==> src/rtl/window_comparator.sv <==
// Registered window comparator: single-shot EQ/GT/LT/MAX/MIN with one-cycle
// latency, plus windowed MAX/MIN/match-count over DEPTH valid samples.
module window_comparator #(
    parameter int unsigned WIDTH = 4,
    parameter int unsigned DEPTH = 4
) (
    input  logic                 clk,
    input  logic                 reset,
    input  logic                 start,
    input  logic                 in_valid,
    input  logic [2:0]           operation,
    input  logic [WIDTH-1:0]     x,
    input  logic [WIDTH-1:0]     y,
    output logic [2*WIDTH-1:0]   result,
    output logic                 out_valid,
    output logic                 busy
);

    localparam int unsigned ResW = 2 * WIDTH;
    localparam int unsigned CntW = $clog2(DEPTH + 1);

    localparam logic [2:0] OpEq     = 3'd0;
    localparam logic [2:0] OpGt     = 3'd1;
    localparam logic [2:0] OpLt     = 3'd2;
    localparam logic [2:0] OpMax    = 3'd3;
    localparam logic [2:0] OpMin    = 3'd4;
    localparam logic [2:0] OpWMax   = 3'd5;
    localparam logic [2:0] OpWMin   = 3'd6;
    localparam logic [2:0] OpWEqCnt = 3'd7;

    typedef enum logic [1:0] {StIdle, StAccum, StDone} stateT;

    stateT            stateQ;
    logic [2:0]       opQ;
    logic [ResW-1:0]  accQ;
    logic [CntW-1:0]  cntQ;

    logic [ResW-1:0]  startAcc;
    logic [ResW-1:0]  nextAcc;
    logic             lastSample;

    // Value results carry ones in the upper half to blank the high display digit.
    function automatic logic [ResW-1:0] packValue(input logic [WIDTH-1:0] v);
        return {{WIDTH{1'b1}}, v};
    endfunction

    function automatic logic [ResW-1:0] singleShot(input logic [2:0] op,
                                                   input logic [WIDTH-1:0] a,
                                                   input logic [WIDTH-1:0] b);
        case (op)
            OpEq:    return {{(ResW-1){1'b0}}, a == b};
            OpGt:    return {{(ResW-1){1'b0}}, a > b};
            OpLt:    return {{(ResW-1){1'b0}}, a < b};
            OpMax:   return packValue((a > b) ? a : b);
            OpMin:   return packValue((a < b) ? a : b);
            default: return '0;
        endcase
    endfunction

    function automatic logic [ResW-1:0] accInit(input logic [2:0] op);
        return (op == OpWMin) ? {{WIDTH{1'b0}}, {WIDTH{1'b1}}} : '0;
    endfunction

    function automatic logic [ResW-1:0] accStep(input logic [2:0] op,
                                                input logic [ResW-1:0] acc,
                                                input logic [WIDTH-1:0] a,
                                                input logic [WIDTH-1:0] b);
        case (op)
            OpWMax:   return {{WIDTH{1'b0}}, (a > acc[WIDTH-1:0]) ? a : acc[WIDTH-1:0]};
            OpWMin:   return {{WIDTH{1'b0}}, (a < acc[WIDTH-1:0]) ? a : acc[WIDTH-1:0]};
            OpWEqCnt: return acc + ResW'(a == b);
            default:  return acc;
        endcase
    endfunction

    function automatic logic [ResW-1:0] packWindow(input logic [2:0] op,
                                                   input logic [ResW-1:0] acc);
        return (op == OpWEqCnt) ? acc : packValue(acc[WIDTH-1:0]);
    endfunction

    // Accumulator candidates: first sample taken with start, and a sample while accumulating.
    always_comb begin
        startAcc   = accStep(operation, accInit(operation), x, y);
        nextAcc    = accStep(opQ, accQ, x, y);
        lastSample = (cntQ == CntW'(DEPTH - 1));
    end

    // Control FSM with registered result/out_valid/busy.
    always_ff @(posedge clk or posedge reset) begin
        if (reset) begin
            stateQ    <= StIdle;
            opQ       <= OpEq;
            accQ      <= '0;
            cntQ      <= '0;
            result    <= '0;
            out_valid <= 1'b0;
            busy      <= 1'b0;
        end else begin
            out_valid <= 1'b0;
            unique case (stateQ)
                StIdle: begin
                    if (in_valid && operation <= OpMin) begin
                        // Single-shot has priority; start is ignored for ops 0-4.
                        result    <= singleShot(operation, x, y);
                        out_valid <= 1'b1;
                    end else if (start && operation >= OpWMax) begin
                        opQ  <= operation;
                        busy <= 1'b1;
                        if (in_valid) begin
                            accQ <= startAcc;
                            cntQ <= CntW'(1);
                            if (DEPTH == 1) begin
                                stateQ    <= StDone;
                                result    <= packWindow(operation, startAcc);
                                out_valid <= 1'b1;
                            end else begin
                                stateQ <= StAccum;
                            end
                        end else begin
                            accQ   <= accInit(operation);
                            cntQ   <= '0;
                            stateQ <= StAccum;
                        end
                    end
                end
                StAccum: begin
                    // Stall on in_valid=0; no timeout.
                    if (in_valid) begin
                        accQ <= nextAcc;
                        cntQ <= cntQ + CntW'(1);
                        if (lastSample) begin
                            stateQ    <= StDone;
                            result    <= packWindow(opQ, nextAcc);
                            out_valid <= 1'b1;
                        end
                    end
                end
                StDone: begin
                    // Result was presented on entry; inputs this cycle are dropped.
                    stateQ <= StIdle;
                    busy   <= 1'b0;
                end
                default: begin
                    stateQ <= StIdle;
                    busy   <= 1'b0;
                end
            endcase
        end
    end

endmodule

==> config.mk <==
export PLATFORM = asap7
export DESIGN_NAME = window_comparator
export DESIGN_NICKNAME = d
export VERILOG_FILES = /design/src/rtl/window_comparator.sv
export SDC_FILE = /design/constraint.sdc
export NUM_CORES = 1
export LEC_CHECK = 0
export BUFFER_PORTS_ARGS = -buffer_cell BUFx4_ASAP7_75t_R
export CORE_MARGIN = 0.5
export CORE_UTILIZATION = 60
export CORNER = BC
export DETAILED_ROUTE_END_ITERATION = 16
export GPL_TIMING_DRIVEN = 0
export HOLD_SLACK_MARGIN = 10.0
export PLACE_DENSITY_LB_ADDON = 0.25
export REMOVE_ABC_BUFFERS = 1
export SLEW_MARGIN = 5
export SYNTH_ARGS = -nofsm -noshare
export SYNTH_HDL_FRONTEND = slang
export SYNTH_SLANG_ARGS = --single-unit
==> constraint.sdc <==
# times in ps, capacitances in fF
create_clock -name clk -period 544 [get_ports clk]
set_clock_uncertainty 15 [all_clocks]
set_input_delay 27.2 -clock clk [delete_from_list [all_inputs] [get_ports clk]]
set_output_delay 27.2 -clock clk [all_outputs]
set_load 5 [all_outputs]
==> asap7_excerpts/config.mk <==
# Excerpt of asap7/config.mk
# A value set with ?= is a default, which the design's own settings replace.
export DONT_USE_CELLS          = *x1p*_ASAP7* *xp*_ASAP7*
export DONT_USE_CELLS          += SDF* ICG*
export MIN_ROUTING_LAYER       ?= M2
export MIN_CLK_ROUTING_LAYER   ?= M4
export MAX_ROUTING_LAYER       ?= M7
==> asap7_excerpts/tech.lef <==
# Excerpt of asap7/lef/asap7_tech_1x_201209.lef
LAYER M1
  TYPE ROUTING ;
  DIRECTION VERTICAL ;
  PITCH 0.036 ;
  WIDTH 0.018 ;
END M1
LAYER M2
  TYPE ROUTING ;
  DIRECTION HORIZONTAL ;
  WIDTH 0.018 ;
  PITCH 0.045 0.036 ;
END M2
LAYER M3
  TYPE ROUTING ;
  DIRECTION VERTICAL ;
  PITCH 0.036 ;
  WIDTH 0.018 ;
END M3
LAYER M4
  TYPE ROUTING ;
  DIRECTION HORIZONTAL ;
  PITCH 0.048 ;
  WIDTH 0.024 ;
END M4
LAYER M5
  TYPE ROUTING ;
  DIRECTION VERTICAL ;
  PITCH 0.048 ;
  WIDTH 0.024 ;
END M5
LAYER M6
  TYPE ROUTING ;
  DIRECTION HORIZONTAL ;
  PITCH 0.064 ;
  WIDTH 0.032 ;
END M6
LAYER M7
  TYPE ROUTING ;
  DIRECTION VERTICAL ;
  PITCH 0.064 ;
  WIDTH 0.032 ;
  TYPE ROUTING ;
  DIRECTION VERTICAL ;
END M7
# Excerpt of asap7/lef/asap7sc7p5t_28_R_1x_220121a.lef
SITE asap7sc7p5t
  CLASS CORE ;
  SIZE 0.054 BY 0.270 ;
END asap7sc7p5t
==> asap7_excerpts/setRC.tcl <==
# Excerpt of asap7/setRC.tcl
# Resistance in kohm and capacitance in fF, per um of wire. Final timing uses extracted values instead.
set_layer_rc -layer M2 -resistance 4.62311E-02 -capacitance 1.84542E-01
set_layer_rc -layer M3 -resistance 3.63251E-02 -capacitance 1.53955E-01
set_layer_rc -layer M4 -resistance 2.03083E-02 -capacitance 1.89434E-01
set_layer_rc -layer M5 -resistance 1.93005E-02 -capacitance 1.71593E-01
set_layer_rc -layer M6 -resistance 1.18619E-02 -capacitance 1.76146E-01
set_layer_rc -layer M7 -resistance 1.25311E-02 -capacitance 1.47030E-01
set_wire_rc -signal -resistance 3.23151E-02 -capacitance 1.73323E-01
set_wire_rc -clock -resistance 5.13971E-02 -capacitance 1.44549E-01
==> asap7_excerpts/cells.lib <==
/* An excerpt, not the whole library; the values are those that the flow read. Cells: for some kinds
   of gate, the type with the most instances after synthesis. Some cells of the worst setup path
   after synthesis are included. Some of that path's arcs have their delay table, in full. All files
   have the units and conditions of the first. Other cells, attributes and tables are omitted. */
/* asap7/lib/NLDM/asap7sc7p5t_AO_RVT_FF_nldm_211120.lib.gz */
library (asap7sc7p5t_AO_RVT_FF_nldm_211120) {
  delay_model : table_lookup;
  capacitive_load_unit (1,ff);
  leakage_power_unit : "1pW";
  time_unit : "1ps";
  voltage_unit : "1V";
  input_threshold_pct_fall : 50;
  input_threshold_pct_rise : 50;
  nom_temperature : 0;
  nom_voltage : 0.77;
  output_threshold_pct_fall : 50;
  output_threshold_pct_rise : 50;
  slew_lower_threshold_pct_fall : 10;
  slew_lower_threshold_pct_rise : 10;
  slew_upper_threshold_pct_fall : 90;
  slew_upper_threshold_pct_rise : 90;
  operating_conditions (PVT_0P77V_0C) {
    process : 1;
    temperature : 0;
    voltage : 0.77;
  }
  lu_table_template (delay_template_7x7_x1) {
    variable_1 : input_net_transition;
    variable_2 : total_output_net_capacitance;
  }
  cell (AO21x1_ASAP7_75t_R) {
    area : 0.08748;
    leakage_power () {
      value : 82.0151;
    }
    pin (Y) {
      direction : output;
      function : "(A1 * A2) + (B)";
    }
    pin (A1) {
      direction : input;
      capacitance : 0.620008;
    }
    pin (A2) {
      direction : input;
      capacitance : 0.634173;
    }
    pin (B) {
      direction : input;
      capacitance : 0.634463;
    }
  }
  cell (AOI21x1_ASAP7_75t_R) {
    area : 0.11664;
    pin (Y) {
      direction : output;
      function : "(!A1 * !B) + (!A2 * !B)";
      timing () {
        related_pin : "A2";
        timing_sense : negative_unate;
        timing_type : combinational;
        cell_rise (delay_template_7x7_x1) {
          index_1 ("5, 10, 20, 40, 80, 160, 320");
          index_2 ("0.36, 0.72, 1.44, 2.88, 5.76, 11.52, 23.04");
          values ( \
            "6.61904, 7.57595, 9.43794, 13.1391, 20.4504, 35.0378, 64.2007", \
            "7.76555, 8.77546, 10.6628, 14.3608, 21.6687, 36.3202, 65.4578", \
            "9.39493, 10.5845, 12.7651, 16.7629, 24.143, 38.7732, 67.8957", \
            "11.7534, 13.1869, 15.8286, 20.4805, 28.7235, 43.594, 72.5818", \
            "15.2158, 17.0023, 20.3459, 26.1667, 36.0269, 52.7429, 82.5106", \
            "20.6427, 22.9044, 27.1395, 34.3163, 46.5634, 66.3428, 100.886", \
            "29.273, 32.1719, 37.6842, 47.0505, 62.379, 87.3435, 128.041" \
          );
        }
      }
    }
    pin (A1) {
      direction : input;
      capacitance : 1.23979;
    }
    pin (A2) {
      direction : input;
      capacitance : 1.08977;
    }
    pin (B) {
      direction : input;
      capacitance : 1.24162;
    }
  }
}
/* asap7/lib/NLDM/asap7sc7p5t_INVBUF_RVT_FF_nldm_220122.lib.gz */
library (asap7sc7p5t_INVBUF_RVT_FF_nldm_211120) {
  cell (INVx1_ASAP7_75t_R) {
    area : 0.04374;
    leakage_power () {
      value : 32.6162;
    }
    pin (Y) {
      direction : output;
      function : "!A";
    }
    pin (A) {
      direction : input;
      capacitance : 0.683716;
    }
  }
}
/* asap7/lib/NLDM/asap7sc7p5t_OA_RVT_FF_nldm_211120.lib.gz */
library (asap7sc7p5t_OA_RVT_FF_nldm_211120) {
  cell (OA21x2_ASAP7_75t_R) {
    area : 0.10206;
    leakage_power () {
      value : 118.393;
    }
    pin (Y) {
      direction : output;
      function : "(A1 * B) + (A2 * B)";
    }
    pin (A1) {
      direction : input;
      capacitance : 0.618357;
    }
    pin (A2) {
      direction : input;
      capacitance : 0.64849;
    }
    pin (B) {
      direction : input;
      capacitance : 0.636321;
    }
  }
}
/* asap7/lib/NLDM/asap7sc7p5t_SIMPLE_RVT_FF_nldm_211120.lib.gz */
library (asap7sc7p5t_SIMPLE_RVT_FF_nldm_250407) {
  lu_table_template (delay_template_7x7) {
    variable_1 : input_net_transition;
    variable_2 : total_output_net_capacitance;
  }
  cell (AND2x2_ASAP7_75t_R) {
    area : 0.08748;
    cell_leakage_power : 91.3895;
    leakage_power () {
      value : 91.3895;
    }
    pin (Y) {
      direction : output;
      function : "(A * B)";
    }
    pin (A) {
      direction : input;
      capacitance : 0.565527;
    }
    pin (B) {
      direction : input;
      capacitance : 0.577011;
    }
  }
  cell (OR4x1_ASAP7_75t_R) {
    area : 0.10206;
    pin (Y) {
      direction : output;
      function : "(A) + (B) + (C) + (D)";
      timing () {
        related_pin : "C";
        timing_sense : positive_unate;
        timing_type : combinational;
        cell_fall (delay_template_7x7) {
          index_1 ("5, 10, 20, 40, 80, 160, 320");
          index_2 ("0.72, 1.44, 2.88, 5.76, 11.52, 23.04, 46.08");
          values ( \
            "25.011, 27.8934, 32.5978, 40.5182, 54.6336, 81.568, 134.871", \
            "25.9044, 28.7735, 33.4832, 41.4054, 55.5268, 82.4623, 135.765", \
            "27.6714, 30.5369, 35.2469, 43.1719, 57.2928, 84.2386, 137.544", \
            "30.6466, 33.6204, 38.3894, 46.3987, 60.5524, 87.5018, 140.802", \
            "35.292, 38.3431, 43.2666, 51.441, 65.8672, 92.9728, 146.29", \
            "43.4682, 46.7068, 51.8352, 60.2463, 74.8031, 102.075, 155.58", \
            "58.0273, 61.5575, 67.1063, 75.9418, 90.8791, 118.162, 171.656" \
          );
        }
      }
    }
    pin (A) {
      direction : input;
      capacitance : 0.65693;
    }
    pin (B) {
      direction : input;
      capacitance : 0.613645;
    }
    pin (C) {
      direction : input;
      capacitance : 0.612334;
    }
    pin (D) {
      direction : input;
      capacitance : 0.630443;
    }
  }
}
/* asap7/lib/NLDM/asap7sc7p5t_SEQ_RVT_FF_nldm_220123.lib */
library (asap7sc7p5t_SEQ_RVT_FF_nldm_220123) {
  lu_table_template (delay_template_7x7) {
    variable_1 : input_net_transition;
    variable_2 : total_output_net_capacitance;
  }
  cell (DFFASRHQNx1_ASAP7_75t_R) {
    area : 0.37908;
    leakage_power () {
      value : 190.671;
    }
    pin (QN) {
      direction : output;
      function : "IQN";
      timing () {
        related_pin : "CLK";
        timing_sense : non_unate;
        timing_type : rising_edge;
        cell_fall (delay_template_7x7) {
          index_1 ("5, 10, 20, 40, 80, 160, 320");
          index_2 ("0.72, 1.44, 2.88, 5.76, 11.52, 23.04, 46.08");
          values ( \
            "36.5224, 40.4407, 46.7566, 56.3899, 71.9257, 99.6584, 153.253", \
            "38.0546, 41.9779, 48.2945, 57.9249, 73.4601, 101.169, 154.744", \
            "40.8568, 44.7739, 51.0991, 60.73, 76.2625, 103.966, 157.508", \
            "45.0069, 48.9207, 55.2367, 64.8754, 80.4174, 108.155, 161.747", \
            "50.5199, 54.4289, 60.7485, 70.3828, 85.9414, 113.695, 167.257", \
            "57.7569, 61.6462, 67.9493, 77.5765, 93.1119, 120.851, 174.49", \
            "66.8251, 70.6945, 76.9778, 86.5942, 102.135, 129.85, 183.41" \
          );
        }
      }
    }
    pin (CLK) {
      direction : input;
      capacitance : 0.503152;
    }
    pin (D) {
      direction : input;
      capacitance : 0.623429;
    }
    pin (RESETN) {
      direction : input;
      capacitance : 0.802909;
    }
    pin (SETN) {
      direction : input;
      capacitance : 1.16446;
    }
    ff (IQN,IQNN) {
      clear : "!SETN";
      clocked_on : "CLK";
      next_state : "!D";
      preset : "!RESETN";
    }
  }
}
; ---- After elaboration in Yosys (flattened, before gate mapping)
; Index checks and enable logic that the tools add are counted.
[word_totals]
regBits = 26
input_bits = 15
output_inout_bits = 10
word_cells = 85
[op_classes]
add_sub_neg = 3
magnitude_cmp = 8
n_eq_ne = 18
mux = 37
n_bitwise = 2
reduce_logical = 10
[op_table]
columns = cell, n
row1 = 8-bit 2-to-1 mux, 8
row2 = 8-bit one-hot mux with 3 select lines, 2
row3 = 8-bit one-hot mux with 5 select lines, 1
row4 = 8-bit one-hot mux with 2 select lines, 2
row5 = 4-bit 2-to-1 mux, 7
row6 = 3-bit == test (second input constant), 7
row7 = 8-bit by 1-bit adder with 8-bit output, 2
row8 = 4-bit > comparator, 3
row9 = 4-bit < comparator, 3
row10 = 4-bit AND reduction, 3
row11 = 2-bit != test (second input constant), 5
row12 = 3-bit by 2-bit == test with 1-bit output (second input constant), 3
row13 = 3-bit 2-to-1 mux, 3
row14 = 2-bit 2-to-1 mux, 4
row15 = 1-bit 2-to-1 mux, 6
row16 = 3-bit one-hot mux with 2 select lines, 1
row17 = 3-bit AND reduction, 2
row18 = 4-bit == test, 1
row19 = 1-bit one-hot mux with 2 select lines, 2
row20 = 2-bit one-hot mux with 2 select lines, 1
row21 = 3-bit by 1-bit adder with 3-bit output (second input constant), 1
row22 = 3-bit by 1-bit == test with 1-bit output (second input constant), 1
row23 = 3-bit >= comparator (second input constant), 1
row24 = 3-bit less-or-equal comparator (second input constant), 1
row25 = other kinds (6), 8

; ---- Depth between registers and ports, before layout
[depth]
ltp_word = 9
ltp_mapped = 8
depth_no_buf = 6

; ---- Worst setup path before layout
; No wires, ideal clock.
[synth_path]
path_type = reg2reg
startpoint = reg accQ[0]
endpoint = reg result[5]
setup_ps = 14.7
arrival_time_ps = 196.6
required_time_ps = 514.3
slack_ps = 317.7
path_stages_with_launch = 7
n_path_buf = 0
period_less_slack_ps = 226.3
path_cell_list = DFFASRHQNx1 > OR2x2 > OR5x2 > OR3x2 > OR4x1 > AOI21x1 > OA22x2
[synth_between]
elab_chain_len = 6
[synth_rtl]
columns = element, line
row1 = start: declaration, 35  ; logic [ResW-1:0] accQ;
row2 = start signal: assignment, 110  ; accQ <= startAcc;
row3 = start signal: assignment, 120  ; accQ <= accInit(operation);
row4 = start signal: assignment, 129  ; accQ <= nextAcc;
row5 = 8-bit by 1-bit adder with 8-bit output, 71  ; OpWEqCnt: return acc + ResW'(a == b);
row6 = 8-bit one-hot mux with 3 select lines, 68  ; case (op)
row7 = 8-bit 2-to-1 mux, 78  ; return (op == OpWEqCnt) ? acc : packValue(acc[WIDTH-1:0]);
row8 = 8-bit 2-to-1 mux, 131  ; if (lastSample) begin
row9 = 8-bit 2-to-1 mux, 128  ; if (in_valid) begin
row10 = 8-bit one-hot mux with 2 select lines, 100  ; unique case (stateQ)
row11 = end signal: assignment, 104  ; result <= singleShot(operation, x, y);
row12 = end signal: assignment, 114  ; result <= packWindow(operation, startAcc);
row13 = end signal: assignment, 133  ; result <= packWindow(opQ, nextAcc);
row14 = end: declaration, 14  ; output logic [2*WIDTH-1:0] result,
; Every way passes these cells. The select of a mux whose other input is x is not followed.
; A chain may end at the register's enable or synchronous reset.

; ---- Worst setup path in the final report
[layout_path]
startpoint = reg accQ[3]
endpoint = reg result[2]
[layout_between]
elab_chain_len = 7
word_cells_on_any_way = 9
cone_classes = order compare (2) / mux (7)
[layout_rtl]
columns = element, line
row1 = 4-bit < comparator or 4-bit > comparator (tied branches), "70, 69"
row2 = "4-bit 2-to-1 mux, on equally long branches", "70, 69"
row3 = 8-bit one-hot mux with 3 select lines (*), 68
row4 = 8-bit 2-to-1 mux (*), 78
row5 = 8-bit 2-to-1 mux (*), 131
row6 = 8-bit 2-to-1 mux (*), 128
row7 = 8-bit one-hot mux with 2 select lines (*), 100
; Every way passes the cells marked *; elsewhere a longest branch is shown, timed or not. The select of a mux whose other input is x is not followed.

; ---- Use of the excerpt's cells after synthesis
[synth_cell_usage]
columns = cell_type, n, area_um2
row1 = INVx1, 36, 1.575
row2 = AO21x1, 31, 2.712
row3 = DFFASRHQNx1, 26, 9.856
row4 = AND2x2, 18, 1.575
row5 = OA21x2, 11, 1.123
row6 = OR4x1, 7, 0.714
row7 = AOI21x1, 4, 0.467
row8 = other types (37), 130, 15.178
row9 = all cells, 263, 33.199

; ---- Worst setup path after synthesis, arc by arc
; No wires, ideal clock.
[synth_path_start]
path_type = reg2reg
launch_clock_arrival_ps = 0.0
[synth_path_arcs]
columns = cell_type, pins, edge_in_out, input_transition_ps, load_fF, cell_delay_ps
row1 = DFFASRHQNx1, CLK -> QN, rise -> fall, 0.0, 2.95, 45.5
row2 = OR2x2, A -> Y, fall -> fall, 27.2, 0.56, 19.8
row3 = OR5x2, E -> Y, fall -> fall, 6.2, 3.99, 44.8
row4 = OR3x2, C -> Y, fall -> fall, 21.0, 3.10, 30.4
row5 = OR4x1, C -> Y, fall -> fall, 14.5, 1.09, 28.2
row6 = AOI21x1, A2 -> Y, fall -> rise, 12.3, 1.25, 10.6
row7 = OA22x2, B2 -> Y, rise -> rise, 18.4, 0.62, 17.4
[synth_capture]
arrival_time_ps = 196.6
required_time_ps = 514.3
slack_ps = 317.7

==> results.toml <==
[yosys]
netlist_top_cells_count = "INVx1 (36), AO21x1 (31), DFFASRHQNx1 (26), AND2x2 (18), AND3x1 (14)"
synthTopCellsByArea = "DFFASRHQNx1 (30%), AO21x1 (8.2%), AND2x2 (4.7%), INVx1 (4.7%), OA22x2 (4.4%)"
syn-cell-area_um2 = 33.2
ys_seq_elements = 26
yosys.area_share.simple_pct = 25.3
yosys.area.top_type = "DFFASRHQNx1"
ys.flop_type = "DFFASRHQNx1"
synth_area_per_cell_um2 = 0.126
ys_seq_area_share_pct = 29.7
synth_most_common_cell = "INVx1"
synth_cells = 263
yosysUniqueCellTypes = 44
ys.warnings.count = 1
async_flop_share_pct = 100
yosysTopAreaCellShare_pct = 29.7
synth_comb_area_leader = "compound AO/OA/AOI/OAI gates"
synthXorXnorAreaFrac_pct = 6.37
synth_fa_ha_area_share_pct = 0.395
synth_compound_area_share_pct = 29.3

[place]
post-dp-hpwl_um = 483
io_buffers = 24
place.gp.congestion = 0.522

[clock_network]
cts_tree = "built"
cts_buffers = 3
clock_latency_ps = 38
path_clk_slew_ps = 34
htreeDepth = 1
cts_setup_buffers = 0
cts_buffer_depth = 2
cts-root-buf = "BUFx2"
clkSinkCount = 26
ctsResizeCount = 0

[worst_setup_path]
crit_path_start_kind = "register"
r2r-end = "result[2]$_DFFE_PP0P_"
crit_family = "compound AO/OA/AOI/OAI gates"
r2r_start = "accQ[3]$_DFFE_PP0P_"
crit_chain = "XOR2x2 > OA211x2 > OA211x2 > AO21x1 > AO221x1 > OA222x2"
crit_top_cell = "OA211x2"
path_max_fanout = 8
crit_start = "accQ[3]$_DFFE_PP0P_"
r2r_slack_ps = 298
worstSetupEndpointType = "register"
reg2reg_depth = 6
cp_num_buf_inv = 0
cp_slowest_cell = "DFFASRHQNx1"
path_class = "register to register"
crit_cells = 6
arrival_ps = 267
critPathMaxStageDelay_ps = 66
cp.required_ps = 565
crit_path_end = "result[2]$_DFFE_PP0P_"

[floorplanning]
fp-row-count = 27
dieArea_um2 = 71.2
ios = 25
die_y_um = 8.44
die_x_um = 8.44
core_area_um2 = 53.9
start_util_pct = 61.6

[global_routing]
grt_pass1_vias = 2304
overflow = 0
grt_max_degree = 27
grt_pass1_wl_um = 1040
grt_usage_pct = 11.7

[timing]
rsz0062_at_grt = "no"
hold_violations = 0
setup_tns_ps = 0
slew_headroom_pct = 49.4
slew_viol_final = 0
worst_hold_slack_ps = 10.5
tightest_slew_ps = 162
min_period_ps = 246
setup_viol = 0
fmax_mhz = 4060
min_period_over_period_pct = 45.3

[pwr]
p_leak_nw = 20.8
power_density_nw_per_um2 = 12200
ir_drop_mv = 2.52

[worst_hold_path]
min_path_cells = 3
min_path_type = "input pin to register"

[outcome]
status = "finished, final reports clean"

[route]
avgRoutedWirePerCell_um = 1.79
m4_length_um = 57
drt-pass1-iter-count = 4
vias = 2696
routed_wl_um = 646
drt_iter0_drc = 130
top_layer = "M5"
dr_wl_m3_um = 335
drc = 0
routed_via_density = 7.47
m2_length_um = 242
ant_nets = 0

[layout]
diodes = 0
syn_to_final_growth_pct = 13.3
nNetsFinal = 324
drive_above_1_share_pct = 35.5
nFillCells = 312

[flow_run]
max_cap_violations = 0
## repair_timing
item | CTS | global route
endpoints found under the hold margin | 6 | 0
setup endpoints to repair | 0 | 0
hold buffers | 6 | 0
## tightest hold or removal path, delay by kind of cell
family,cells,cell delay (ps)
simple gates,1,19
compound gates,1,19
buf+inv,1,16
## placed cells by master (no fill, tap or decap), drive strengths merged, types with 9 or more instances in the layout
cell | Yosys | final
AO21 | 33 | 33
OR4 | 9 | 9
BUF | 14 | 33
OR3 | 9 | 9
DFFASRHQN | 26 | 26
INV | 36 | 36
OA21 | 11 | 11
AND4 | 9 | 9
TIEHI | 1 | 26
NAND2 | 9 | 9
AND3 | 15 | 15
AND2 | 18 | 18
OA22 | 10 | 10
## flip-flops by register name, summed over array words and instances, names as in the netlist
register	cells
out_valid	1
stateQ	2
result	8
cntQ	3
accQ	8
busy	1
opQ	3
## worst min-delay path by stage
| stage | start | end | slack (ps) |
|---|---|---|---|
| after floorplan | operation[1] | opQ[1]$_DFFE_PP0P_ | 16 |
| after global placement | result[3]$_DFFE_PP0P_ | result[3]$_DFFE_PP0P_ | 23 |
| after detailed placement | result[3]$_DFFE_PP0P_ | result[3]$_DFFE_PP0P_ | 24 |
| after CTS | start | opQ[2]$_DFFE_PP0P_ | 12 |
| after global routing | start | opQ[2]$_DFFE_PP0P_ | 11 |
| final | start | opQ[2]$_DFFE_PP0P_ | 11 |
## through the flow
step	cells	power (mW)	setup WS [ps]	utilization [%]	instance area (um^2)
final	361	0.461	298	69.8	37.6
after global routing	361	0.474	294	69.8	37.6
after CTS	361	0.458	300	69.8	37.6
after detailed placement	352	0.428	302	68.6	37.0
after global placement	352	0.425	303	68.6	37.0
after floorplan	274	0.373	315	-	33.0
## report_power, final
part	internal [mW]	leakage [nW]	switching, mW	total (mW)
sequential	0.109	3.03	0.0303	0.140
clock	0.00762	0.130	0.0221	0.0297
combinational	0.142	17.7	0.149	0.291
total	0.259	20.8	0.202	0.461
## logic make-up after synthesis
kind of cell             count (synthesis)
adder cells (fa/ha/maj)                  1
flip-flops                              26
buffers and inverters                   50
other                                    1
AND/OR/NAND/NOR                         87
AO/OA/AOI/OAI                           85
XOR/XNOR                                13
## routing by layer
layer	GRT usage (%)	vias to the layer above
M4	1.50	23
M5	1.45	0
M6	0	0
M7	0	-
M1	-	1000
M3	25.2	185
M2	28.4	1488
## final cells by class
| cell class | count | area, um^2 | area share (%) |
|---|---|---|---|
| multi-input cells | 186 | 20.4 | 54.2 |
| clock buffers | 3 | 0.219 | 0.581 |
| flip-flops and latches | 26 | 9.86 | 26.2 |
| tie cells | 26 | 1.14 | 3.02 |
| inverters | 36 | 1.57 | 4.18 |
| repair buffers | 30 | 2.89 | 7.67 |
| well taps | 54 | 1.57 | 4.18 |
Note: power is estimated with default switching activity, not from simulation.
